--- src/rtl/fs304_pkg.sv ---
// fs304_pkg: shared state encoding, address constants and bank decode for the FS304 controller
package fs304_pkg;
  typedef enum logic [1:0] {IDLE, HIGH, QUAL} state_e;
  localparam logic [3:0] REG_BASE = 4'h5;
  localparam logic [2:0] RAM_WIN  = 3'h3;
  // The mode rows are wider than six bits; only A20..A15 (the low six bits) reach the pins.
  function automatic logic [5:0] fs304_bank(input logic [3:0] r0, input logic [3:0] r1,
                                            input logic [3:0] r2, input logic [3:0] r3);
    return r3[2] ? (r3[0] ? {r2[1:0], r0} : {r2[0], r0[3:1], 1'b0, r1[1]})
                 : (r3[0] ? {r2[1:0], r0[3:2], 2'b00} : {r2[1:0], r0[3:2], r1[1], 1'b0});
  endfunction
endpackage

--- src/rtl/fs304_m2_sync.sv ---
// fs304_m2_sync: brings raw m2 into the clk domain and flags its rising and falling edges
module fs304_m2_sync #(
  parameter int SYNC_STAGES = 2
) (
  input  logic clk,
  input  logic rst,
  input  logic m2_i,
  output logic m2s_o,
  output logic rise_o,
  output logic fall_o
);
  logic [SYNC_STAGES-1:0] sync_q;
  logic                   prev_q;
  // synchronizer chain plus one delayed copy for edge detection
  always_ff @(posedge clk or posedge rst) begin
    if (rst) begin
      sync_q <= '0;
      prev_q <= 1'b0;
    end else begin
      sync_q <= {sync_q[SYNC_STAGES-2:0], m2_i};
      prev_q <= sync_q[SYNC_STAGES-1];
    end
  end
  assign m2s_o  = sync_q[SYNC_STAGES-1];
  assign rise_o = m2s_o & ~prev_q;
  assign fall_o = ~m2s_o & prev_q;
endmodule

--- src/rtl/fs304_sync_ctrl.sv ---
// fs304_sync_ctrl: qualifies M2 bus cycles, commits $5xxx writes to bank registers, drives PRG/WRAM strobes
module fs304_sync_ctrl
  import fs304_pkg::*;
#(
  parameter int SYNC_STAGES = 2,
  parameter int MIN_HIGH    = 3,
  parameter int CNT_W       = 3
) (
  input  logic        clk,
  input  logic        rst,
  input  logic        m2_i,
  input  logic        cpu_rw_i,
  input  logic [7:0]  cpu_data_i,
  input  logic [15:0] cpu_addr_i,
  output logic [5:0]  prg_addr_o,
  output logic        prg_oe_o,
  output logic        ram_ce_o,
  output logic        ram_oe_o,
  output logic        ram_we_o,
  output logic        cyc_err_o
);
  state_e           state_q, state_d;
  logic [CNT_W-1:0] cnt_q, cnt_d;
  logic             m2s, rise, fall;
  logic             cap, commit, err_d;
  logic [3:0]       sh_hi_q, sh_data_q;
  logic [1:0]       sh_sel_q;
  logic             sh_rw_q;
  logic [3:0]       reg_q [4];
  logic             commit_q;
  logic [5:0]       prg_addr_q;
  logic             cyc_err_q;
  logic             ram_win;
  logic             unused_bits;

  fs304_m2_sync #(.SYNC_STAGES(SYNC_STAGES)) u_sync (
    .clk    (clk),
    .rst    (rst),
    .m2_i   (m2_i),
    .m2s_o  (m2s),
    .rise_o (rise),
    .fall_o (fall)
  );

  // FSM state and high-time counter
  always_ff @(posedge clk or posedge rst) begin
    if (rst) begin
      state_q <= IDLE;
      cnt_q   <= '0;
    end else begin
      state_q <= state_d;
      cnt_q   <= cnt_d;
    end
  end

  // next state: a cycle qualifies once synced m2 has been high MIN_HIGH clks
  always_comb begin
    state_d = state_q;
    cnt_d   = cnt_q;
    case (state_q)
      IDLE: if (rise) begin
        state_d = HIGH;
        cnt_d   = CNT_W'(1);
      end
      HIGH: if (fall) begin
        state_d = IDLE;
      end else if (m2s) begin
        cnt_d = (&cnt_q) ? cnt_q : cnt_q + 1'b1;
        if (cnt_q >= CNT_W'(MIN_HIGH - 1)) state_d = QUAL;
      end
      QUAL: if (fall) state_d = IDLE;
      default: state_d = IDLE;
    endcase
  end

  // FSM outputs: capture also on the entry clk so a minimum-length cycle still has a shadow
  always_comb begin
    cap    = state_d == QUAL;
    commit = state_q == QUAL && fall && !sh_rw_q && sh_hi_q == REG_BASE;
    err_d  = state_q == HIGH && fall;
  end

  // shadow capture, register file commit and the registered bank output
  always_ff @(posedge clk or posedge rst) begin
    if (rst) begin
      sh_hi_q    <= '0;
      sh_data_q  <= '0;
      sh_sel_q   <= '0;
      sh_rw_q    <= 1'b1;
      reg_q      <= '{default: 4'h0};
      commit_q   <= 1'b0;
      prg_addr_q <= 6'h00;
      cyc_err_q  <= 1'b0;
    end else begin
      if (cap) begin
        sh_hi_q   <= cpu_addr_i[15:12];
        sh_sel_q  <= cpu_addr_i[9:8];
        sh_data_q <= cpu_data_i[3:0];
        sh_rw_q   <= cpu_rw_i;
      end
      if (commit) reg_q[sh_sel_q] <= sh_data_q;
      commit_q  <= commit;
      cyc_err_q <= err_d;
      if (commit_q) prg_addr_q <= fs304_bank(reg_q[0], reg_q[1], reg_q[2], reg_q[3]);
    end
  end

  // chip strobes follow raw m2 so their timing never depends on clk
  always_comb begin
    ram_win  = cpu_addr_i[15:13] == RAM_WIN;
    prg_oe_o = ~(m2_i & cpu_rw_i & cpu_addr_i[15]);
    ram_ce_o = ~(m2_i & ram_win);
    ram_oe_o = ~(m2_i & ram_win & cpu_rw_i);
    ram_we_o = ~(m2_i & ram_win & ~cpu_rw_i);
  end

  assign prg_addr_o  = prg_addr_q;
  assign cyc_err_o   = cyc_err_q;
  assign unused_bits = ^{cpu_data_i[7:4], cpu_addr_i[11:10], cpu_addr_i[7:0]};
endmodule

--- config.mk ---
export PLATFORM = ihp-sg13g2
export DESIGN_NAME = fs304_sync_ctrl
export DESIGN_NICKNAME = d
export VERILOG_FILES = /design/src/rtl/fs304_pkg.sv /design/src/rtl/fs304_m2_sync.sv /design/src/rtl/fs304_sync_ctrl.sv
export SDC_FILE = /design/constraint.sdc
export NUM_CORES = 1
export LEC_CHECK = 0
export ABC_AREA = 1
export BUFFER_PORTS_ARGS = -buffer_cell sg13g2_buf_4
export CORE_MARGIN = 30
export CORE_UTILIZATION = 54
export CTS_CLUSTER_DIAMETER = 40
export DETAILED_ROUTE_END_ITERATION = 6
export GPL_TIMING_DRIVEN = 1
export MAX_ROUTING_LAYER = Metal4
export PLACE_DENSITY_LB_ADDON = 0.2
export SKIP_CTS_REPAIR_TIMING = 1
export SLEW_MARGIN = 10
export SYNTH_ARGS = -nofsm -noshare
export SYNTH_HDL_FRONTEND = slang
export SYNTH_SLANG_ARGS = --single-unit
--- constraint.sdc ---
create_clock -name clk -period 1.25 [get_ports clk]
set_input_delay 0.25 -clock clk [delete_from_list [all_inputs] [get_ports clk]]
set_output_delay 0.25 -clock clk [all_outputs]
set_load 0.01 [all_outputs]
After elaboration in Yosys (flattened, before gate mapping). Cells that the tools add are included.

$mul: 0. Add/subtract/negate cells: 1. Divide/modulo/power cells: 0. Order comparisons: 3. Reduce and logical (&&, ||, !) cells: 10. Mux-type cells: 17. Eq/ne operators: 9. Bitwise logic cells: 15. Shifts and indexed selects: 0.

Operators with widths (number): 16-bit bitwise mux (1); 2-bit two-way mux (6); 3-bit two-way mux (4); 6-bit two-way mux (2); 4-bit demux with 2-bit select (1); 1-bit AND (7); 1-bit NOT (7); 2-bit != test (second input constant) (3); 2-bit case mux with 3 select lines (1); 3-bit case mux with 2 select lines (1); 1-bit logical AND (5); 5-bit AND reduction (1); 2-bit == test (second input constant) (2); 4-bit by 3-bit == test with 1-bit output (second input constant) (1); 4-bit two-way mux (1); 3-bit by 1-bit adder with 3-bit output (second input constant) (1); 3-bit by 2-bit == test with 1-bit output (second input constant) (1); 3-bit by 2-bit greater-or-equal comparator with 1-bit output (second input constant) (1); 3-bit greater-or-equal comparator (second input constant) (1); 3-bit by 1-bit < comparator with 1-bit output (second input constant) (1); 2-bit NOT with 3-bit output (1); 3-bit AND reduction (1); 2-bit by 1-bit == test with 1-bit output (second input constant) (1); 2-bit zero test (1); other kinds (3) (3).

Input port bits: 28. Bits in latches: 0. Memories kept: 0. Output and inout bits: 11. Bits in read-only memories: 0. Flip-flop bits (word level): 43. Bits in writable memories: 0. Logic and storage cells: 70.

Depth between registers and ports, before layout. Gate-level depths: netlist of the first run.

Word-level depth: 6. Gate-level depth with buffers: 8. Gate-level depth less buffers: 8.

Modules after synthesis. From an unflattened synthesis of the first run, not the netlist that was laid out.

Cell total of the unflattened synthesis: 198. Area, all modules: 3178.7 µm².

By module, submodules not included: fs304_sync_ctrl (seq. area each 1616.6 µm², cells an instance 190, instances 1, area each 2990.0 µm²); fs304_m2_sync (seq. area each 147.0 µm², cells an instance 8, instances 1, area each 188.7 µm²).

Least setup slack after synthesis of the first run. Ideal clock, no wire load.

Path kind: input to output. From: in cpu_addr_i[13]. To: out ram_we_o. Setup slack: 0.385 ns. Required time: 1.000 ns. Buffers on the path: 0. Data arrival time: 0.615 ns. Stages on the path: 3. Cell sequence: inv_1 nor4_1 nand2b_1.

Word-level cells in the longest chain between the ends: 4.

Ends and longest elaborated chain: start: declaration (RTL line fs304_sync_ctrl.sv:14) `input logic [15:0] cpu_addr_i,`; 3-bit by 2-bit == test with 1-bit output (RTL line fs304_sync_ctrl.sv:110) `ram_win = cpu_addr_i[15:13] == RAM_WIN;`; 1-bit AND (2 in a row) (RTL line fs304_sync_ctrl.sv:114) `ram_we_o = ~(m2_i & ram_win & ~cpu_rw_i);`; 1-bit NOT (RTL line fs304_sync_ctrl.sv:114); end: declaration (RTL line fs304_sync_ctrl.sv:19) `output logic ram_we_o,`.

Every way passes these cells.

Final worst setup path of the first run. Same ends and word-level chain as after synthesis.

==> flow_summary_export.csv, run 1 <==
group,metric,value,unit
cells_and_area,multi_input_area,989,sq um
clock_tree,clk_pin_slew_worst_paths,40,ps
sta,fin_worst_skew,3.70,ps
route,avgViaCountPerCell,5.40,
logic_synthesis,yosys_warnings,1,
logic_synthesis,synth_seq_area_share,0.589,
setup_path,cp.depth,5,
worst_hold_path,holdPathEnd,"u_sync.sync_q[0]",
sta,max_freq,0.952,GHz
setup_path,cp_top_family,"simple AND/OR/NAND/NOR gates",
cells_and_area,final_common_cell,"nand2_1",
power,leakage,128,nW
sta,grt_setup_unrepaired,"no",
floorplanning,coreArea,5310,sq um
clock_tree,clock-root-buffer,"buf_4",
route,ant_nets,0,
route,route.detailed.drc,0,
placement,post-dp-hpwl,3.61,mm
floorplanning,die_y,134,um
cells_and_area,design_area,3530,sq um
setup_path,r2r-end,"sh_sel_q[0]",
route,drt_pass1_iterations,4,
sta,hold_ws,126,ps
power,power_density,875,nW/um^2
sta,min_period_over_period,0.841,
sta,worstMarginPinSlew,253,ps
route,wl,4.43,mm
outcome,outcome,"complete, no violations",
floorplanning,taps,0,
setup_path,cp_max_fo,3,
setup_path,rrSetupSlack,230,ps
cells_and_area,areaGrowthSynthToFinish,17.8,%
clock_tree,htreeDepth,3,
route,vias,1237,
clock_tree,clkSinkCount,36,
logic_synthesis,synth_cell_type_count,24,
placement,routabilityCongestion,0.648,
sta,tns,0,ps
worst_hold_path,min_path_type,"input port to flop",
setup_path,timing.rr.start,"state_q[1]",
cells_and_area,layout_common_cells,"46 x nand2_1, 36 x dfrbpq_1, 33 x buf_4",
setup_path,critPathBufInv,3,
setup_path,max_stage_delay,240,ps
logic_synthesis,post_synth.cell_area_avg,16.2,sq um
clock_tree,cts_tree,"done",
cells_and_area,num_antenna_cells,0,
sta,relSlewSlack,0.899,
cells_and_area,seq_area,1760,sq um
cells_and_area,fillCellCount,275,
logic_synthesis,synthMuxAreaShare,0,
sta,drv_fanout,0,
sta,layout_min_cycle_time,1050,ps
setup_path,path_cells,"buf_4 -> inv_1 -> nor4_1 -> nand2b_1 -> buf_4",
global_routing,grt_pass1_wl,7.26,mm
placement,dpl_cell_area,3370,sq um
logic_synthesis,syn_inst,185,
global_routing,antenna_found_initial,0,
cells_and_area,drive_above_1_share,0.197,
logic_synthesis,yosys.area_share.simple,0.237,
logic_synthesis,yosys_register_bits,36,
placement,port_buffers,24,
logic_synthesis,synth_comb_area_leader,"simple AND/OR/NAND/NOR gates",
global_routing,grt_pass1_vias,1286,
floorplanning,die_w,134,um
sta,slew_violations,0,
setup_path,worstSetupStartpointType,"input port",
floorplanning,die-area,18100,sq um
power,ir_drop,9620,uV
placement,post-place-cells,216,
cells_and_area,utilization,0.664,
cells_and_area,final_cells,229,
clock_tree,clock_latency,220,ps
global_routing,grt_max_degree,9,
floorplanning,ios,39,
setup_path,required,1000,ps
clock_tree,cts_max_path_buffers,2,
sta,setup_viol,0,
logic_synthesis,synth_compound_area_frac,0.0891,
logic_synthesis,synthFlopType,"dfrbpq_1",
setup_path,worstRegToRegCells,7,
worst_hold_path,min_from,"m2_i",
clock_tree,cts_buffers,9,
setup_path,arrival,800,ps
floorplanning,initial_core_util,0.564,
sta,final_hold_viol_count,0,
setup_path,critPathSlowestCell,"nor4_1",
setup_path,cp-end-kind,"primary output",
flow_run,cap_violations,0,
cells_and_area,final_nets,255,
worst_hold_path,hold_path_depth,1,
setup_path,worst-setup-path-type,"input port to primary output",
floorplanning,rows,19,
setup_path,crit_top_cell,"buf_4",
global_routing,overflow,0,
route,avgRoutedWirePerCell,19.3,um
route,drtIter0Drc,58,
logic_synthesis,synth_nets,213,
logic_synthesis,synth_xor_xnor_area_share,0.00485,
logic_synthesis,syn-cell-area,2990,sq um
global_routing,grt_usage,0.0502,
-- worst max path at each step --
stage	from	to	slack (ps)
finish	cpu_addr_i[13]	ram_we_o	200
global route	cnt_q[1]	sh_hi_q[2]	70
CTS	cpu_addr_i[13]	ram_oe_o	200
detailed placement	cpu_addr_i[13]	ram_oe_o	200
global placement	cpu_addr_i[13]	ram_we_o	240
floorplan	rst	cnt_q[0]	170
-- through the flow --
step / total power [mW] / worst slack [ps]
final: 3.08 / 199
after global routing: 3.23 / 68.4
after CTS: 3.11 / 205
after detailed placement: 2.59 / 201
after global placement: 2.56 / 239
after floorplan: 2.45 / 167
-- cells in the mapped netlist (3+ instances only) --
library cell | number | area [sq um]
a21oi_1 | 10 | 90.7
a22oi_1 | 5 | 54.2
dfrbpq_1 | 36 | 1760
inv_1 | 27 | 147
nand2_1 | 46 | 334
nand3_1 | 17 | 154
nor2_1 | 8 | 58.1
nor2_2 | 4 | 43.5
nor3_1 | 3 | 27.2
o21ai_1 | 12 | 109
-- cells by family after synthesis --
logic type,after synthesis
AO/OA/AOI/OAI,28
AND/OR/NAND/NOR,86
buffers and inverters,34
flip-flops,36
XOR/XNOR,1
-- worst reg2reg max path, stage delays in order, from the launching register on --
cell	delay (ps)
dfrbpq_1	220
inv_4	40
nor2_2	60
inv_1	40
o21ai_1	220
buf_1	210
nand2_1	80
o21ai_1	40
-- report_power, final --
part / switching, mW / internal, mW / total [mW]
registers: 0.126 / 1.93 / 2.05
clock network: 0.249 / 0.273 / 0.521
logic: 0.293 / 0.217 / 0.509
-- final cells by class --
type                       instances  share of cell area
clock inverter                     4             0.00618
multi-input combinational        115               0.280
clock buffer                       9              0.0371
timing repair buffer              35               0.126
inverter                          30              0.0499
sequential                        36               0.500
-- layer usage --
metal	GRT usage	up-vias	routed length, um	part of all wire
Metal5	-	-	0	0
Metal4	0.00102	0	84	0.019
Metal3	0.0657	16	2270	0.51
Metal2	0.0793	517	2070	0.47
Metal1	-	704	-	-
-- flip-flops by register name (all words and copies together) (netlist names) --
register / cells
cnt_q: 3
commit_q: 1
cyc_err_o: 1
prg_addr_o: 6
reg_q: 9
sh_data_q: 4
sh_hi_q: 4
sh_rw_q: 1
sh_sel_q: 2
state_q: 2
u_sync.prev_q: 1
u_sync.sync_q: 2
No activity file was read; power rests on OpenSTA's default activity.
==> run 2, diff against run 1 <==
- clock period: 1.25 -> 1.02 ns (I/O delays scaled with it)
==> run 2 against run 1 <==
  * Core utilization grew 1.6 points
  * Total power grew 26%
  * Clock power grew 25%
  * Combinational power grew 43%
  * Sequential power grew 23%
==> flow_summary_export.csv, run 2 (synthesis results as in run 1) <==
group,metric,value,unit
cells_and_area,final_common_cell,"nand2_1",
sta,fin_worst_skew,4.52,ps
power,leakage,127,nW
cells_and_area,final_nets,260,
floorplanning,die_w,134,um
cells_and_area,design_area,3610,sq um
sta,worstMarginPinSlew,262,ps
setup_path,rrSetupSlack,70,ps
power,power.total,3.90,mW
cells_and_area,fillCellCount,264,
floorplanning,die_y,134,um
cells_and_area,layout_common_cells,"46 x nand2_1, 37 x buf_4, 34 x dfrbpq_1",
route,ant_nets,0,
setup_path,r2r-end,"reg_q[15]",
outcome,outcome,"complete, no violations",
setup_path,worstRegToRegCells,8,
placement,dpl_cell_area,3400,sq um
setup_path,required,820,ps
clock_tree,clk_pin_slew_worst_paths,40,ps
power,power_density,1080,nW/um^2
global_routing,grt_usage,0.0528,
worst_hold_path,min_path_type,"input port to flop",
sta,setup_viol,0,
route,wl_metal4,153,um
cells_and_area,areaGrowthSynthToFinish,20.7,%
floorplanning,initial_core_util,0.564,
setup_path,timing.rr.start,"u_sync.prev_q",
route,avgRoutedWirePerCell,20.3,um
cells_and_area,num_antenna_cells,0,
route,wl_metal2,2.26,mm
flow_run,cap_violations,0,
setup_path,worstSetupStartpointType,"input port",
clock_tree,cts_tree,"done",
cells_and_area,drive_above_1_share,0.235,
worst_hold_path,min_from,"m2_i",
route,avgViaCountPerCell,5.66,
placement,post-dp-hpwl,3.72,mm
route,wl_metal3,2.35,mm
sta,layout_min_cycle_time,968,ps
sta,relSlewSlack,0.895,
setup_path,cp-end-kind,"primary output",
global_routing,grt_pass1_vias,1352,
route,drt_pass1_iterations,4,
route,drtIter0Drc,85,
global_routing,antenna_found_initial,0,
clock_tree,cts_buffers,9,
placement,routabilityCongestion,0.642,
sta,final_hold_viol_count,0,
sta,tns,0,ps
worst_hold_path,hold_path_depth,1,
clock_tree,cts_max_path_buffers,2,
clock_tree,clock-root-buffer,"buf_4",
clock_tree,clock_latency,220,ps
floorplanning,taps,0,
clock_tree,clkSinkCount,36,
route,route.detailed.drc,0,
sta,min_period_over_period,0.949,
route,wl,4.76,mm
cells_and_area,utilization,0.680,
power,ir_drop,19600,uV
sta,drv_fanout,0,
setup_path,worst-setup-path-type,"input port to primary output",
floorplanning,die-area,18100,sq um
sta,max_freq,1.03,GHz
global_routing,grt_max_degree,9,
setup_path,crit_start,"cpu_addr_i[13]",
setup_path,arrival,760,ps
sta,slew_violations,0,
floorplanning,rows,19,
placement,port_buffers,24,
clock_tree,htreeDepth,3,
floorplanning,coreArea,5310,sq um
floorplanning,ios,39,
route,vias,1325,
cells_and_area,largest_register_ffs,9,
cells_and_area,largest_register,"reg_q",
global_routing,grt_pass1_wl,7.62,mm
global_routing,overflow,0,
worst_hold_path,holdPathEnd,"u_sync.sync_q[0]",
setup_path,cp_max_fo,3,
==> run 2: power by group <==
group	internal, mW	switching [mW]	total, mW
Combinational	0.327	0.403	0.730
Sequential	2.37	0.153	2.52
Clock	0.335	0.316	0.651
==> run 2: layout make-up <==
cell class	count	area [sq um]	share of cell area
clock buffers	9	131	0.0362
multi-input cells	115	1000	0.277
clock inverters	4	21.8	0.00603
repair buffers	40	510	0.141
flip-flops and latches	36	1770	0.489
inverters	30	180	0.0497
==> run 2: critical path, stage by stage <==
cell and delay (ps):
buf_4 60, inv_1 30, nor4_1 250, nand2b_1 110, buf_4 100
==> run 2: how the worst max path moves through the flow <==
stage                        end  cells past startpoint
floorplan            sh_sel_q[0]                      8
global placement     sh_sel_q[0]                      8
detailed placement  sh_data_q[0]                      8
CTS                 sh_data_q[0]                      8
global route            cnt_q[2]                      7
finish                  ram_we_o                      5
==> run 2: stage by stage <==
stage,cells,hold slack (ps),worst slack [ps]
detailed placement,218,193,57.0
global route,234,58.3,-29.4
global placement,218,185,75.5
floorplan,185,184,192
CTS,231,73.1,33.3
finish,234,80.5,51.7
==> run 2: routing by layer <==
layer	part of all wire	vias up	global-route usage
Metal1	-	717	-
Metal2	0.48	569	0.0885
Metal3	0.49	39	0.0661
Metal4	0.032	0	0
Metal5	0	-	-
